--- src/rtl/pmu_ahb_cfg_seq.sv ---
// rtl/pmu_ahb_cfg_seq.sv - AHB-lite master that programs the PMU register bank from a captured word array.
// Optional readback/compare pass: define CFG_SEQ_READBACK_EN.
module pmu_ahb_cfg_seq #(
  parameter logic [31:0] BASE_ADDR = 32'h0,
  parameter int          N_REGS    = 10,
  parameter int          REG_WIDTH = 32,
  localparam int         IDX_W     = (N_REGS > 1) ? $clog2(N_REGS) : 1
) (
  input  logic                        clk_i,
  input  logic                        rstn_i,
  input  logic                        start_i,
  input  logic [N_REGS*REG_WIDTH-1:0] cfg_data_i,
  output logic                        busy_o,
  output logic                        done_o,
  output logic                        err_o,
  output logic                        mismatch_o,
  output logic [IDX_W-1:0]            mismatch_idx_o,
  output logic [31:0]                 haddr_o,
  output logic [1:0]                  htrans_o,
  output logic                        hwrite_o,
  output logic [2:0]                  hsize_o,
  output logic [2:0]                  hburst_o,
  output logic [3:0]                  hprot_o,
  output logic                        hmastlock_o,
  output logic [31:0]                 hwdata_o,
  input  logic                        hready_i,
  input  logic [1:0]                  hresp_i,
  input  logic [31:0]                 hrdata_i
);

  localparam logic [1:0] HTRANS_IDLE   = 2'b00;
  localparam logic [1:0] HTRANS_NONSEQ = 2'b10;

  typedef enum logic [2:0] {
    S_IDLE,
    S_WR_ADDR,
    S_WR_DATA,
    S_RD_ADDR,
    S_RD_DATA,
    S_FIN
  } state_t;

  state_t                        state_q;
  logic [N_REGS*REG_WIDTH-1:0]   cfg_q;
  logic [IDX_W-1:0]              idx_q;
  logic                          busy_q;
  logic                          done_q;
  logic                          err_q;
  logic [31:0]                   haddr_q;
  logic [1:0]                    htrans_q;
  logic                          hwrite_q;
  logic [31:0]                   hwdata_q;

  logic [IDX_W-1:0]              idx_nxt_d;
  logic [31:0]                   addr_nxt_d;
  logic [REG_WIDTH-1:0]          word_d;
  logic                          last_d;
  logic                          err_now_d;

  function automatic logic [31:0] word_addr(input logic [IDX_W-1:0] i);
    return BASE_ADDR + {{(30-IDX_W){1'b0}}, i, 2'b00};
  endfunction

  always_comb begin
    idx_nxt_d  = idx_q + IDX_W'(1);
    addr_nxt_d = word_addr(idx_nxt_d);
    word_d     = cfg_q[REG_WIDTH*idx_q +: REG_WIDTH];
    last_d     = (idx_q == IDX_W'(N_REGS - 1));
    // An ERROR seen in any cycle of the current data phase aborts the sequence.
    err_now_d  = err_q | hresp_i[0];
  end

`ifdef CFG_SEQ_READBACK_EN
  logic             mis_q;
  logic [IDX_W-1:0] mis_idx_q;
  logic             unused_ok;
  assign unused_ok      = hresp_i[1];
  assign mismatch_o     = mis_q;
  assign mismatch_idx_o = mis_idx_q;
`else
  logic unused_ok;
  assign unused_ok      = hresp_i[1] ^ (^hrdata_i);
  assign mismatch_o     = 1'b0;
  assign mismatch_idx_o = '0;
`endif

  always_ff @(posedge clk_i) begin
    if (!rstn_i) begin
      state_q   <= S_IDLE;
      cfg_q     <= '0;
      idx_q     <= '0;
      busy_q    <= 1'b0;
      done_q    <= 1'b0;
      err_q     <= 1'b0;
      haddr_q   <= '0;
      htrans_q  <= HTRANS_IDLE;
      hwrite_q  <= 1'b0;
      hwdata_q  <= '0;
`ifdef CFG_SEQ_READBACK_EN
      mis_q     <= 1'b0;
      mis_idx_q <= '0;
`endif
    end else begin
      done_q <= 1'b0;
      case (state_q)
        S_IDLE: begin
          if (start_i) begin
            cfg_q    <= cfg_data_i;
            err_q    <= 1'b0;
            idx_q    <= '0;
            busy_q   <= 1'b1;
            htrans_q <= HTRANS_NONSEQ;
            haddr_q  <= BASE_ADDR;
            hwrite_q <= 1'b1;
            state_q  <= S_WR_ADDR;
`ifdef CFG_SEQ_READBACK_EN
            mis_q     <= 1'b0;
            mis_idx_q <= '0;
`endif
          end
        end
        S_WR_ADDR: begin
          if (hready_i) begin
            htrans_q <= HTRANS_IDLE;
            hwdata_q <= word_d;
            state_q  <= S_WR_DATA;
          end
        end
        S_WR_DATA: begin
          if (hresp_i[0]) err_q <= 1'b1;
          if (hready_i) begin
            if (err_now_d) begin
              done_q  <= 1'b1;
              state_q <= S_FIN;
            end else if (last_d) begin
`ifdef CFG_SEQ_READBACK_EN
              idx_q    <= '0;
              htrans_q <= HTRANS_NONSEQ;
              haddr_q  <= BASE_ADDR;
              hwrite_q <= 1'b0;
              state_q  <= S_RD_ADDR;
`else
              done_q  <= 1'b1;
              state_q <= S_FIN;
`endif
            end else begin
              idx_q    <= idx_nxt_d;
              htrans_q <= HTRANS_NONSEQ;
              haddr_q  <= addr_nxt_d;
              state_q  <= S_WR_ADDR;
            end
          end
        end
`ifdef CFG_SEQ_READBACK_EN
        S_RD_ADDR: begin
          if (hready_i) begin
            htrans_q <= HTRANS_IDLE;
            state_q  <= S_RD_DATA;
          end
        end
        S_RD_DATA: begin
          if (hresp_i[0]) err_q <= 1'b1;
          if (hready_i) begin
            if (err_now_d) begin
              done_q  <= 1'b1;
              state_q <= S_FIN;
            end else begin
              // Only the first differing register is reported.
              if (hrdata_i != word_d && !mis_q) begin
                mis_q     <= 1'b1;
                mis_idx_q <= idx_q;
              end
              if (last_d) begin
                done_q  <= 1'b1;
                state_q <= S_FIN;
              end else begin
                idx_q    <= idx_nxt_d;
                htrans_q <= HTRANS_NONSEQ;
                haddr_q  <= addr_nxt_d;
                state_q  <= S_RD_ADDR;
              end
            end
          end
        end
`endif
        S_FIN: begin
          busy_q  <= 1'b0;
          state_q <= S_IDLE;
        end
        default: begin
          busy_q   <= 1'b0;
          htrans_q <= HTRANS_IDLE;
          state_q  <= S_IDLE;
        end
      endcase
    end
  end

  assign busy_o      = busy_q;
  assign done_o      = done_q;
  assign err_o       = err_q;
  assign haddr_o     = haddr_q;
  assign htrans_o    = htrans_q;
  assign hwrite_o    = hwrite_q;
  assign hwdata_o    = hwdata_q;
  assign hsize_o     = 3'b010;
  assign hburst_o    = 3'b000;
  assign hprot_o     = 4'b0011;
  assign hmastlock_o = 1'b0;

endmodule

--- config.mk ---
export PLATFORM = asap7
export DESIGN_NAME = pmu_ahb_cfg_seq
export DESIGN_NICKNAME = d
export VERILOG_FILES = /design/src/rtl/pmu_ahb_cfg_seq.sv
export SDC_FILE = /design/constraint.sdc
export NUM_CORES = 1
export LEC_CHECK = 0
export ABC_AREA = 1
export BUFFER_PORTS_ARGS = -buffer_cell BUFx3_ASAP7_75t_R
export CORE_MARGIN = 3
export CORE_UTILIZATION = 50
export CORNER = WC
export CTS_BUF_LIST = BUFx4_ASAP7_75t_R BUFx8_ASAP7_75t_R
export CTS_CLUSTER_SIZE = 16
export DETAILED_ROUTE_END_ITERATION = 8
export PLACE_DENSITY = 0.86
export SKIP_LAST_GASP = 1
export SLEW_MARGIN = 20
export SYNTH_ARGS = -nofsm -noshare
export SYNTH_HDL_FRONTEND = slang
export SYNTH_SLANG_ARGS = --single-unit
--- constraint.sdc ---
# times in ps, capacitances in fF
create_clock -name clk_i -period 718 [get_ports clk_i]
set_input_delay 0 -clock clk_i [delete_from_list [all_inputs] [get_ports clk_i]]
set_output_delay 0 -clock clk_i [all_outputs]
set_load 10 [all_outputs]
--- asap7_excerpts/config.mk ---
# From asap7/config.mk (excerpt)
# A value set with ?= is a default, which the design's own settings replace.
export DONT_USE_CELLS          = *x1p*_ASAP7* *xp*_ASAP7*
export DONT_USE_CELLS          += SDF* ICG*
export IO_PLACER_H             ?= M4
export IO_PLACER_V             ?= M5
export PLACE_DENSITY ?= 0.60
export MIN_ROUTING_LAYER       ?= M2
export MIN_CLK_ROUTING_LAYER   ?= M4
export MAX_ROUTING_LAYER       ?= M7
--- asap7_excerpts/tech.lef ---
# From asap7/lef/asap7_tech_1x_201209.lef (excerpt)
LAYER M1
  TYPE ROUTING ;
  DIRECTION VERTICAL ;
  PITCH 0.036 ;
  WIDTH 0.018 ;
END M1
LAYER M2
  TYPE ROUTING ;
  DIRECTION HORIZONTAL ;
  WIDTH 0.018 ;
  PITCH 0.045 0.036 ;
END M2
LAYER M3
  TYPE ROUTING ;
  DIRECTION VERTICAL ;
  PITCH 0.036 ;
  WIDTH 0.018 ;
END M3
LAYER M4
  TYPE ROUTING ;
  DIRECTION HORIZONTAL ;
  PITCH 0.048 ;
  WIDTH 0.024 ;
END M4
LAYER M5
  TYPE ROUTING ;
  DIRECTION VERTICAL ;
  PITCH 0.048 ;
  WIDTH 0.024 ;
END M5
LAYER M6
  TYPE ROUTING ;
  DIRECTION HORIZONTAL ;
  PITCH 0.064 ;
  WIDTH 0.032 ;
END M6
LAYER M7
  TYPE ROUTING ;
  DIRECTION VERTICAL ;
  PITCH 0.064 ;
  WIDTH 0.032 ;
  TYPE ROUTING ;
  DIRECTION VERTICAL ;
END M7
# From asap7/lef/asap7sc7p5t_28_R_1x_220121a.lef (excerpt)
SITE asap7sc7p5t
  CLASS CORE ;
  SIZE 0.054 BY 0.270 ;
END asap7sc7p5t
--- asap7_excerpts/setRC.tcl ---
# From asap7/setRC.tcl (excerpt)
# Resistance in kohm and capacitance in fF, per um of wire. Final timing uses extracted values instead.
set_layer_rc -layer M2 -resistance 4.62311E-02 -capacitance 1.84542E-01
set_layer_rc -layer M3 -resistance 3.63251E-02 -capacitance 1.53955E-01
set_layer_rc -layer M4 -resistance 2.03083E-02 -capacitance 1.89434E-01
set_layer_rc -layer M5 -resistance 1.93005E-02 -capacitance 1.71593E-01
set_layer_rc -layer M6 -resistance 1.18619E-02 -capacitance 1.76146E-01
set_layer_rc -layer M7 -resistance 1.25311E-02 -capacitance 1.47030E-01
set_wire_rc -signal -resistance 3.23151E-02 -capacitance 1.73323E-01
set_wire_rc -clock -resistance 5.13971E-02 -capacitance 1.44549E-01
--- asap7_excerpts/cells.lib ---
/* Parts of the Liberty data used for synthesis and timing (excerpt, values as in the source). It
   holds, for a selection of cell families, the type with the most instances after synthesis of run
   1. Some cells of the worst setup path after layout of run 1 are included. Some of that path's
   arcs have their delay table, in full. All files have the units and conditions of the first. Other
   cells, attributes and tables are omitted. */
/* asap7/lib/NLDM/asap7sc7p5t_AO_RVT_SS_nldm_211120.lib.gz */
library (asap7sc7p5t_AO_RVT_SS_nldm_211120) {
  delay_model : table_lookup;
  capacitive_load_unit (1,ff);
  leakage_power_unit : "1pW";
  time_unit : "1ps";
  voltage_unit : "1V";
  input_threshold_pct_fall : 50;
  input_threshold_pct_rise : 50;
  nom_temperature : 100;
  nom_voltage : 0.63;
  output_threshold_pct_fall : 50;
  output_threshold_pct_rise : 50;
  slew_lower_threshold_pct_fall : 10;
  slew_lower_threshold_pct_rise : 10;
  slew_upper_threshold_pct_fall : 90;
  slew_upper_threshold_pct_rise : 90;
  operating_conditions (PVT_0P63V_100C) {
    process : 1;
    temperature : 100;
    voltage : 0.63;
  }
  cell (AOI21x1_ASAP7_75t_R) {
    area : 0.11664;
    leakage_power () {
      value : 1808.77;
    }
    pin (Y) {
      direction : output;
      function : "(!A1 * !B) + (!A2 * !B)";
      max_capacitance : 23.04;
    }
    pin (A1) {
      direction : input;
      capacitance : 1.02945;
    }
    pin (A2) {
      direction : input;
      capacitance : 0.885352;
    }
    pin (B) {
      direction : input;
      capacitance : 1.06635;
    }
  }
}
/* asap7/lib/NLDM/asap7sc7p5t_INVBUF_RVT_SS_nldm_220122.lib.gz */
library (asap7sc7p5t_INVBUF_RVT_SS_nldm_211120) {
  lu_table_template (delay_template_7x7_x1) {
    variable_1 : input_net_transition;
    variable_2 : total_output_net_capacitance;
  }
  cell (BUFx2_ASAP7_75t_R) {
    area : 0.0729;
    leakage_power () {
      value : 1885.9;
    }
    pin (Y) {
      direction : output;
      function : "A";
      max_capacitance : 92.16;
      timing () {
        related_pin : "A";
        timing_sense : positive_unate;
        timing_type : combinational;
        cell_rise (delay_template_7x7_x1) {
          index_1 ("5, 10, 20, 40, 80, 160, 320");
          index_2 ("1.44, 2.88, 5.76, 11.52, 23.04, 46.08, 92.16");
          values ( \
            "24.4071, 29.7048, 39.3654, 58.0474, 95.0163, 168.819, 316.285", \
            "26.3042, 31.6256, 41.1868, 59.9505, 96.839, 170.67, 318.201", \
            "29.897, 35.1704, 44.8399, 63.53, 100.531, 174.337, 321.807", \
            "36.702, 41.9959, 51.6744, 70.2806, 107.291, 181.112, 328.579", \
            "46.8935, 52.3365, 62.1418, 80.8792, 117.768, 191.583, 339.081", \
            "60.9308, 66.7068, 76.5867, 95.437, 132.318, 205.994, 353.48", \
            "79.8397, 86.3696, 96.8407, 115.442, 152.355, 226.391, 373.977" \
          );
        }
      }
    }
    pin (A) {
      direction : input;
      capacitance : 0.5065;
    }
  }
  cell (INVx11_ASAP7_75t_R) {
    area : 0.18954;
    pin (Y) {
      direction : output;
      function : "!A";
      max_capacitance : 368.64;
      timing () {
        related_pin : "A";
        timing_sense : negative_unate;
        timing_type : combinational;
        cell_rise (delay_template_7x7_x1) {
          index_1 ("5, 10, 20, 40, 80, 160, 320");
          index_2 ("5.76, 11.52, 23.04, 46.08, 92.16, 184.32, 368.64");
          values ( \
            "8.58838, 12.1342, 19.1036, 32.9515, 60.5607, 115.602, 225.736", \
            "10.3429, 13.9176, 20.8994, 34.7302, 62.2426, 117.292, 227.4", \
            "13.4413, 17.5328, 24.5122, 38.3453, 65.9394, 120.924, 230.942", \
            "17.563, 23.2038, 31.8674, 45.8096, 73.3391, 128.073, 238.115", \
            "22.7625, 30.7119, 42.7781, 60.5448, 88.495, 143.352, 253.054", \
            "29.4105, 40.2704, 56.9672, 81.5414, 117.323, 173.493, 283.115", \
            "37.7493, 52.417, 75.5369, 109.494, 158.485, 230.516, 340.787" \
          );
        }
      }
    }
    pin (A) {
      direction : input;
      capacitance : 5.8646;
    }
  }
}
/* asap7/lib/NLDM/asap7sc7p5t_OA_RVT_SS_nldm_211120.lib.gz */
library (asap7sc7p5t_OA_RVT_SS_nldm_211120) {
  cell (OA21x2_ASAP7_75t_R) {
    area : 0.10206;
    leakage_power () {
      value : 2495.68;
    }
    pin (Y) {
      direction : output;
      function : "(A1 * B) + (A2 * B)";
      max_capacitance : 92.16;
    }
    pin (A1) {
      direction : input;
      capacitance : 0.513005;
    }
    pin (A2) {
      direction : input;
      capacitance : 0.542924;
    }
    pin (B) {
      direction : input;
      capacitance : 0.531608;
    }
  }
}
/* asap7/lib/NLDM/asap7sc7p5t_SEQ_RVT_SS_nldm_220123.lib */
library (asap7sc7p5t_SEQ_RVT_SS_nldm_220123) {
  cell (DFFHQNx1_ASAP7_75t_R) {
    area : 0.2916;
    leakage_power () {
      value : 3148.24;
    }
    pin (QN) {
      direction : output;
      function : "IQN";
      max_capacitance : 46.08;
    }
    pin (CLK) {
      direction : input;
      capacitance : 0.446638;
    }
    pin (D) {
      direction : input;
      capacitance : 0.524726;
    }
    ff (IQN,IQNN) {
      clocked_on : "CLK";
      next_state : "!D";
    }
  }
}
/* asap7/lib/NLDM/asap7sc7p5t_SIMPLE_RVT_SS_nldm_211120.lib.gz */
library (asap7sc7p5t_SIMPLE_RVT_SS_nldm_211120) {
  cell (NOR2x1_ASAP7_75t_R) {
    area : 0.08748;
    leakage_power () {
      value : 1352.53;
    }
    pin (Y) {
      direction : output;
      function : "(!A * !B)";
      max_capacitance : 46.08;
    }
    pin (A) {
      direction : input;
      capacitance : 0.940205;
    }
    pin (B) {
      direction : input;
      capacitance : 0.955654;
    }
  }
}
The excerpt's cells in the synthesized netlist of run 1
instances and area
  cell                           count  total area (um2)
  AOI21x1                        427    49.805
  DFFHQNx1                       364    106.142
  OA21x2                         356    36.333
  NOR2x1                         266    23.270
  BUFx2                          120    8.748
  types not in the excerpt (25)  447    45.198
  total                          1980   269.497

Slew, load and delay along the final worst setup path of run 1
With extracted wires. A load is pins plus wire; the timer also models wire resistance, so a delay can differ from the table's value at that load.

start of the path
  path kind = reg-to-reg
  launch clock arrival = 123.2 ps

arcs
  cell      arc        edge in and out  input wire delay (ps)  input transition (ps)  load capacitance (fF)  cell delay (ps)
  DFFHQNx1  CLK -> QN  rise -> fall     0.0                    21.7                   6.01                   116.6
  NAND2x2   A -> Y     fall -> rise     0.3                    85.7                   4.96                   53.9
  NOR3x2    A -> Y     rise -> fall     0.2                    61.9                   7.69                   48.0
  INVx11    A -> Y     fall -> rise     0.6                    58.7                   96.64                  61.3
  BUFx5     A -> Y     rise -> rise     59.3                   233.4                  36.96                  121.5
  OA21x2    A2 -> Y    rise -> rise     14.9                   135.5                  0.94                   57.8
  BUFx2     A -> Y     rise -> rise     0.1                    19.6                   0.99                   28.1

at the end point
  data arrival time = 686.0 ps
  data required time = 820.7 ps
  slack = 134.7 ps

==> summary.txt, run 1 <==
Logic synthesis
  – Register area share after synthesis: 0.394
  – Synth cell types: 30
  – Cells after Synth: 1980
  – Synthesized area per cell: 0.136 sq um
  – Register bit total from synthesis: 364
  – Cell Area, Synth: 269 sq um
  – Yosys warning count: 1

Timing
  – Fmax: 1710 MHz
  – PnR worst setup slack: ~130 ps
  – Final period util: 0.812
  – Final setup viols: 0
  – Actual slew at the worst max-slew pin: 248 ps
  – Slew headroom: 0.224
  – Final Slew Violations: 0
  – Final hold slack: -12.9 ps
  – RSZ-0062 raised after global routing: false
  – Total Neg Setup Slack: 0 ps
  – Hold Vio Cnt, Final: 210
  – Clk_skew: about 11 ps
  – Final min period: 583 ps

Routing
  – First-pass detailed-route iteration total: 4
  – Vias after detailed routing: 25500
  – DR DRC count: 0
  – Number of DRC markers in iteration 0: 544
  – DRT antenna net count: 0
  – WL final: 10100 um
  – Vias per inst: 7.21
  – Mean routed wirelength per cell: 2.85 um

Floorplanning
  – Io pins: about 440
  – Die W: 29.2 um
  – Core area: 532 sq um
  – Die ar.: 854 sq um
  – Cell row count: 85
  – Initial Util: 0.507
  – Die Span Y: 29.2 um

Min path
  – Hold path start: cfg_data_i[280]
  – Hold crit path type: input pin to flip-flop
  – Hold path depth: 5
  – Worst Hold End: cfg_q[280]

Final layout
  – Area Growth Syn to Fin: 42.9%
  – Ant diodes: 0
  – Share of cells above drive strength 1: 0.588
  – Final net count: approximately 3700
  – Filler Cell Count: 1996
  – Final non-filler cell total: roughly 3500
  – Fin util: 0.724

Critical path
  – Max incr delay on CP: 122 ps
  – Crit-path slowest cell: BUFx5
  – Worst-path cell chain: NAND2x2 > NOR3x2 > INVx11 > BUFx5 > OA21x2 > BUFx2
  – Crit path arrival time: 686 ps
  – CP Capture Type: flip-flop
  – Setup CP Type: flip-flop to flip-flop
  – Worst R2R End: cfg_q[178]
  – RR Startpoint: state_q[2]
  – Cells on worst reg2reg path: 6
  – CP max FO: 101
  – R2R Setup Slk: 135 ps
  – Critical path startpoint category: flip-flop
  – Crit path required time: 821 ps

Pwr
  – Power Dens Cells: between 3000 and 4000 nW/um^2
  – Leak Pwr: 5030 nW
  – Worst vdd ir: between 0.0015 and 0.002 V

Place
  – Final RePlAce weighted congestion: between 0.5 and 0.6
  – Hpwl dp: 5910 um
  – Count of input and output buffers: 365
  – Dpl cells: 2375
  – Pre-CTS setup slack: approximately 190 ps

Flow run
  – Max cap viols: 0

Clocking
  – Post_cts resized: 0
  – Clock Latency Late Sink: 128 ps
  – Clock transition at path regs: roughly 22 ps
  – CTS Sinks: 364
  – CTS H-Tree Depth: 2
  – CTS root buffer: BUFx8
  – TritonCTS clock tree: done
  – Clock Tree Buf Depth: 3
  – CTS buffer count: 47
  – Post-CTS setup buffers: 0
  – Cts hold-fix bufs: 492

GRT
  – Vias in the first global route: 20200
  – Largest net degree at the start of global routing: 102
  – Grt total ovfl: 0
  – First-pass GRT wire length: roughly 12000 um
  – Global Route Usage Sum: 0.117

Run status
  – Status: finished, violations left
  – Failing checks: negative hold slack
kinds of logic after synthesis:
logic type | after synthesis | synth area share
DFF | 364 | 0.394
other | 2 | 0.000325
buffers and inverters | 276 | 0.0854
and+or+nand+nor | 322 | 0.107
AOI/OAI and AO/OA | 1016 | 0.413
cell usage in the layout (no fill, tap or decap), drive strengths merged:
cell type  count
NAND2         12
OAI21        165
AO21          68
TIELO         42
AND2          34
AOI21        427
NOR2         268
NOR3           2
AND4           1
NAND3          2
DFFHQN       364
OA21         356
BUF         1569
AND3           3
INV           55
TIEHI          3
state kept, by name (all words and copies together) (netlist names):
| signal | count |
|---|---|
| haddr_o | 4 |
| cfg_q | 320 |
| done_o | 1 |
| htrans_o | 1 |
| busy_o | 1 |
| hwrite_o | 1 |
| hwdata_o | 32 |
| state_q | 3 |
| err_o | 1 |
metal layers:
layer	share of wire	routed length (um)	GRT usage
M2	0.30	3010	0.232
M5	0.065	662	0.0489
M3	0.49	4910	0.222
M4	0.15	1520	0.0713
M6	0.00030	3	0
M7	0	0	0.000714
power breakdown:
group          leakage (nW)  switching (mW)  internal (mW)
clock                   219           0.180          0.242
combinational          3790           0.171          0.194
sequential             1020          0.0392          0.534
total                  5030           0.391          0.969
cell type report:
type	instances	area (sq um)	area share
timing repair buffer	1497	117	0.304
clock buffer	72	11.6	0.0301
tap	170	4.96	0.0129
sequential	364	106	0.276
inverter	50	2.60	0.00674
multi-input combinational	1338	140	0.364
tie	45	1.97	0.00511
clock inverter	5	0.350	0.000909
cell usage after synthesis, drive strengths merged:
cell type  count  area share
AND2          34       0.011
AND3           3      0.0010
AND4           1     0.00038
AO21          68       0.022
AOI21        427        0.18
BUF          226       0.077
DFFHQN       364        0.39
INV           50      0.0087
NAND2         12      0.0041
NAND3          2      0.0017
NOR2         268       0.087
NOR3           2      0.0017
OA21         356        0.13
OAI21        165       0.071
TIEHI          1     0.00016
TIELO          1     0.00016
worst max path at each step:
stage                     startpoint           end  slack [ps]  cells past startpoint
after floorplan           state_q[2]    cfg_q[234]         334                      7
after global placement    haddr_o[3]  hwdata_o[12]         199                      5
after detailed placement  haddr_o[2]  hwdata_o[24]         192                      6
after CTS                 haddr_o[3]    haddr_o[3]         164                      3
after global routing      state_q[2]    cfg_q[153]         130                      7
final                     state_q[2]    cfg_q[178]         135                      6
through the flow:
stage / total power [mW] / area (sq um)
final: 1.36 / 385
after global placement: 0.836 / 292
after CTS: 1.29 / 340
after floorplan: 0.791 / 271
after detailed placement: 0.840 / 292
after global routing: 1.39 / 385
critical path, delay by kind of cell (launching register included):
kind,cells,cell delay (ps)
buffers and inverters,3,211
AO/OA/AOI/OAI,1,58
AND/OR/NAND/NOR,2,102
flip-flops,1,117
Power figures use the tool's default switching activity.
==> run 2: changes to the inputs <==
--- a/config.mk
+++ b/config.mk
@@ -13,7 +13,7 @@
 export CTS_BUF_LIST = BUFx4_ASAP7_75t_R BUFx8_ASAP7_75t_R
 export CTS_CLUSTER_SIZE = 16
 export DETAILED_ROUTE_END_ITERATION = 8
-export PLACE_DENSITY = 0.86
+export PLACE_DENSITY = 0.89
 export SKIP_LAST_GASP = 1
 export SLEW_MARGIN = 20
 export SYNTH_ARGS = -nofsm -noshare
==> constraint.sdc (replaced) <==
# times in ps, capacitances in fF
create_clock -name clk_i -period 510 [get_ports clk_i]
set_input_delay 0 -clock clk_i [delete_from_list [all_inputs] [get_ports clk_i]]
set_output_delay 0 -clock clk_i [all_outputs]
set_load 10 [all_outputs]
==> summary.txt, run 2 (synthesis gave the netlist of run 1 again) <==
Final layout
  – Share of cells above drive strength 1: 0.592
  – Largest reg by FF count: cfg_q
  – Most frequent cells in the layout: BUFx2, AOI21x1, BUFx3, DFFHQNx1, OA21x2
  – Filler Cell Count: roughly 1900
  – Fin util: 0.730
  – Max FFs per register: 320
  – Ant diodes: 0
  – Final Cell Area: ~390 sq um
  – Most common cell after layout, fill and taps aside: BUFx2
  – Area Growth Syn to Fin: 44.1%
  – Final net count: approximately 3700

Floorplanning
  – Cell row count: 85
  – Io pins: 444
  – Core area: 532 sq um
  – Die ar.: 854 sq um
  – Initial Util: 0.507
  – Die W: 29.2 um
  – Die Span Y: 29.2 um

Timing
  – Slew headroom: 0.191
  – Final min period: 506 ps
  – Final hold slack: -40.9 ps
  – Final period util: 0.993
  – PnR worst setup slack: 3.81 ps
  – Hold Vio Cnt, Final: 180
  – Final setup viols: 0
  – Actual slew at the worst max-slew pin: 259 ps
  – Final Slew Violations: 0
  – Clk_skew: 14.2 ps
  – Fmax: about 2000 MHz

Routing
  – Mean routed wirelength per cell: about 3.0 um
  – Vias after detailed routing: about 26000
  – Number of DRC markers in iteration 0: 509
  – M3 WL: 5220 um
  – Uppermost routed layer: M7
  – WL final: 10600 um
  – Vias per inst: between 7 and 8
  – First-pass detailed-route iteration total: 6
  – M4 wire length: 1560 um
  – DRT antenna net count: 0
  – DR DRC count: 0
  – Wl on M2: about 3000 um

Pwr
  – Power Total: 1.95 mW
  – Worst vdd ir: 0.00187 V
  – Power Dens Cells: approximately 5000 nW/um^2
  – Leak Pwr: 5100 nW

Place
  – Count of input and output buffers: 365
  – Pre-CTS setup slack: 47.8 ps
  – Hpwl dp: around 6000 um
  – Area post-placement: between 200 and 300 sq um
  – Final RePlAce weighted congestion: 0.588

Run status
  – Status: finished, violations left
  – Failing checks: negative hold slack

GRT
  – Largest net degree at the start of global routing: 62
  – Grt total ovfl: 0
  – Global Route Usage Sum: 0.119
  – First-pass GRT wire length: 12500 um
  – Vias in the first global route: slightly above 20000

Clocking
  – Clock transition at path regs: 24 ps
  – CTS Sinks: roughly 360
  – Post-CTS setup buffers: 0
  – TritonCTS clock tree: done
  – CTS root buffer: BUFx8
  – Clock Tree Buf Depth: 3
  – CTS buffer count: 47
  – CTS H-Tree Depth: 2
  – Clock Latency Late Sink: 133 ps

Critical path
  – Crit-path slowest cell: DFFHQNx1
  – CP max FO: 61
  – Critical path startpoint category: flip-flop
  – CP Capture Type: flip-flop
  – Max incr delay on CP: ~120 ps
  – Worst-path cell chain: NAND2x2 > NOR3x2 > INVx11 > BUFx6f > AOI21x1 > OA21x2 > BUFx2
  – Crit path arrival time: roughly 630 ps
  – Critical path's top delay family: buffers and inverters
  – Bufs and invs on worst path: 3
  – Crit path required time: 632 ps
  – Setup CP Type: flip-flop to flip-flop

Flow run
  – Max cap viols: 0

Min path
  – Hold crit path type: input pin to flip-flop
==> run 2: changes by cell type in the layout (fill, tap and decap cells not counted), sizes merged <==
cell  previous run  this run
INV             55        57
BUF           1569      1600
==> run 2: per-layer routing <==
layer / track usage / vias to the layer above
M7: 0 / -
M6: 0 / 2
M5: 0.0513 / 6
M4: 0.0716 / 453
M3: 0.230 / 2286
M2: 0.229 / 13600
M1: - / 9452
==> run 2: worst paths after layout <==
check	startpoint	depth (start not counted)	slack, ps	end
setup reg to reg	state_q[2]	7	4	cfg_q[207]
setup / recovery	state_q[2]	7	4	cfg_q[207]
hold / removal	cfg_data_i[187]	4	-41	cfg_q[187]
hold reg to reg	hwdata_o[1]	2	99	hwdata_o[1]
==> run 2: per-stage QoR <==
stage | instances | TNS [ps]
6_report | 3574 | 0
5_1_grt | 3574 | -2.91
4_1_cts | 2974 | 0
3_5_place_dp | 2393 | 0
3_3_place_gp | 2393 | 0
2_1_floorplan | 2023 | 0
==> run 2: power by group <==
group	internal (mW)	total (mW)	switching, mW
clock network	0.358	0.622	0.264
registers	0.751	0.809	0.0566
logic	0.274	0.523	0.246
==> run 2: worst reg2reg max path, delay by kind of cell (launching register included) <==
kind                   cells  stage delay, ps
AND/OR/NAND/NOR            2             103
buffers and inverters      3             201
flip-flops                 1             116
AO/OA/AOI/OAI              2              83
==> run 2: cell type report <==
cell class | count | area (sq um) | area share
multi-input combinational | 1338 | 140 | 0.361
timing repair buffer | 1524 | 120 | 0.308
sequential | 364 | 106 | 0.274
clock buffer | 76 | 12.1 | 0.0312
tap | 170 | 4.96 | 0.0128
inverter | 50 | 2.61 | 0.00672
tie | 45 | 1.97 | 0.00507
clock inverter | 7 | 0.569 | 0.00146
==> run 2: repair_timing <==
| action | 4_1_cts | 5_1_grt |
|---|---|---|
| setup endpoints to repair | 0 | 3 |
| resized for setup | 0 | 2 |
| endpoints found under the hold margin | 337 | 332 |
| hold buffers | 498 | 596 |
==> run 3: changes to the inputs <==
--- a/config.mk
+++ b/config.mk
@@ -8,12 +8,13 @@
 export ABC_AREA = 1
 export BUFFER_PORTS_ARGS = -buffer_cell BUFx3_ASAP7_75t_R
 export CORE_MARGIN = 3
-export CORE_UTILIZATION = 50
+export CORE_UTILIZATION = 45
 export CORNER = WC
 export CTS_BUF_LIST = BUFx4_ASAP7_75t_R BUFx8_ASAP7_75t_R
 export CTS_CLUSTER_SIZE = 16
 export DETAILED_ROUTE_END_ITERATION = 8
-export PLACE_DENSITY = 0.89
+export GPL_ROUTABILITY_DRIVEN = 0
+export PLACE_DENSITY = 0.82
 export SKIP_LAST_GASP = 1
 export SLEW_MARGIN = 20
 export SYNTH_ARGS = -nofsm -noshare
==> constraint.sdc (replaced) <==
# times in ps, capacitances in fF
create_clock -name clk_i -period 460 [get_ports clk_i]
set_input_delay 0 -clock clk_i [delete_from_list [all_inputs] [get_ports clk_i]]
set_output_delay 0 -clock clk_i [all_outputs]
set_load 10 [all_outputs]
==> summary.txt, run 3 (synthesis gave the netlist of run 1 again) <==
Run status
  – Status: finished, violations left
  – Failing checks: negative hold slack, negative setup slack

Timing
  – Final setup viols: 152
  – PnR worst setup slack: -63.7 ps
  – RSZ-0062 raised after global routing: true
  – Final period util: 1.14
  – Final min period: 524 ps
  – Hold Vio Cnt, Final: ~160
  – Fmax: 1910 MHz
  – Clk_skew: a little over 10 ps
  – Actual slew at the worst max-slew pin: between 200 and 300 ps
  – Final hold slack: -38.1 ps
  – Slew headroom: 0.187
  – Final Slew Violations: 0

Place
  – Area post-placement: 297 sq um
  – Hpwl dp: 6320 um
  – Pre-CTS setup slack: 26.8 ps
  – Count of input and output buffers: between 300 and 400

Pwr
  – Leak Pwr: around 5000 nW
  – Worst vdd ir: 0.00243 V
  – Combinational Power Share: 0.269
  – Seq pwr share: 0.417
  – Internal power: 1.52 mW
  – Sw power: slightly above 600 uW
  – Power share of the clock group: 0.314
  – Power Dens Cells: 5490 nW/um^2
  – Net Sw Frac: 0.289

GRT
  – Global Route Usage Sum: 0.110
  – First-pass GRT wire length: 12600 um
  – GRT busiest layer: M2
  – Largest net degree at the start of global routing: 66
  – M4 usage: 0.0637
  – Grt total ovfl: 0
  – M3 usage: 0.203
  – Grt M2 use: 0.228
  – Vias in the first global route: 20500

Routing
  – Wl on M2: 3210 um
  – M3 WL: 5040 um
  – Vias after detailed routing: roughly 26000
  – DR DRC count: 0
  – Mean routed wirelength per cell: 2.87 um
  – Vias per inst: 7.13
  – First-pass detailed-route iteration total: 4
  – DRT antenna net count: 0
  – M4 wire length: 1460 um
  – WL final: between 10000 and 15000 um
  – Number of DRC markers in iteration 0: 410

Critical path
  – Critical path's top delay family: buffers and inverters
  – Bufs and invs on worst path: 3
  – Setup CP Type: flip-flop to flip-flop
  – Crit path arrival time: between 600 and 700 ps
  – Crit-path slowest cell: BUFx5
  – Critical path startpoint category: flip-flop
  – Worst-path cell chain: NAND2x2 > NOR3x2 > INVx11 > BUFx5 > AOI21x1 > OA21x2 > BUFx2
  – CP Depth: 7
  – Crit path required time: 568 ps
  – CP max FO: 65
  – Max incr delay on CP: 111 ps
  – CP Capture Type: flip-flop
  – Cells on worst reg2reg path: 7

Final layout
  – Most frequent cells in the layout: BUFx2, AOI21x1, BUFx3, DFFHQNx1, OA21x2
  – Ant diodes: 0
  – Most common cell after layout, fill and taps aside: BUFx2
  – Share of cells above drive strength 1: 0.595
  – Area occupied by multi-input gates: 140 sq um
  – Final Cell Area: 391 sq um
  – Largest reg by FF count: cfg_q
  – Register area: 106 sq um
  – Max FFs per register: 320
  – Final net count: about 3800
  – Area Growth Syn to Fin: 45.0%
  – Filler Cell Count: about 2200

Clocking
  – Clock Latency Late Sink: 129 ps
  – CTS H-Tree Depth: 2
  – Clock Tree Buf Depth: 3
  – CTS root buffer: BUFx8
  – CTS Sinks: approximately 360
  – Clock transition at path regs: around 25 ps
  – CTS buffer count: 47
  – Post-CTS setup buffers: 0
  – TritonCTS clock tree: done

Floorplanning
  – Cell row count: 89
  – Core area: 587 sq um
  – Die ar.: just over 900 sq um
  – Die Span Y: 30.5 um
  – Io pins: 444
  – Die W: 30.5 um
  – Initial Util: 0.459

Min path
  – Hold path depth: 4
  – Hold crit path type: input pin to flip-flop

Flow run
  – Max cap viols: 0
## run 3: power by group through the flow
stage,logic (mW),registers (mW),clock network (mW)
after floorplan,0.326,0.907,0
after global placement,0.398,0.913,0
after detailed placement,0.403,0.914,0
after CTS,0.475,0.892,0.661
after global routing,0.595,0.899,0.696
final,0.577,0.896,0.674
## run 3: worst paths after layout
kind | endpoint | startpoint | slack [ps]
worst max-delay path | cfg_q[263] | state_q[0] | -64
worst min-delay path | cfg_q[125] | cfg_data_i[125] | -38
worst max register to register | cfg_q[263] | state_q[0] | -64
worst min register to register | hwdata_o[27] | hwdata_o[27] | 99
## run 3: per-layer routing
metal	vias to the layer above	part of all wire
M1	9504	-
M2	13800	0.31
M3	2063	0.49
M4	383	0.14
M5	2	0.061
M6	0	0
M7	-	0
## run 3: stage by stage
| step | util | power (mW) | setup TNS [ps] | cells |
|---|---|---|---|---|
| finish | 0.666 | 2.15 | -3487 | 3608 |
| global route | 0.666 | 2.19 | -4377 | 3608 |
| CTS | 0.591 | 2.03 | 0 | 3006 |
| detailed placement | 0.507 | 1.32 | 0 | 2421 |
| global placement | 0.507 | 1.31 | 0 | 2421 |
| floorplan | - | 1.23 | 0 | 2023 |
## run 3: layout make-up
cell class / count / share of cell area
Clock inverter: 9 / 0.00243
Timing Repair Buffer: 1550 / 0.312
Sequential cell: 364 / 0.272
Clock buffer: 74 / 0.0300
Tie cell: 45 / 0.00504
Multi-Input combinational cell: 1338 / 0.359
Tap cell: 178 / 0.0133
Inverter: 50 / 0.00668
## run 3: timing repair
| item | CTS | global route |
|---|---|---|
| hold buffers | 502 | 602 |
| gates resized for setup | 2 | 3 |
| endpoints found under the setup margin | 1 | 37 |
| endpoints found under the hold margin | 347 | 331 |
## run 3: worst reg2reg max path, stage by stage (launching register included)
cell,delay [ps]
DFFHQNx1,94
NAND2x2,33
NOR3x2,44
INVx11,38
BUFx5,184
AOI21x1,39
OA21x2,45
BUFx2,29
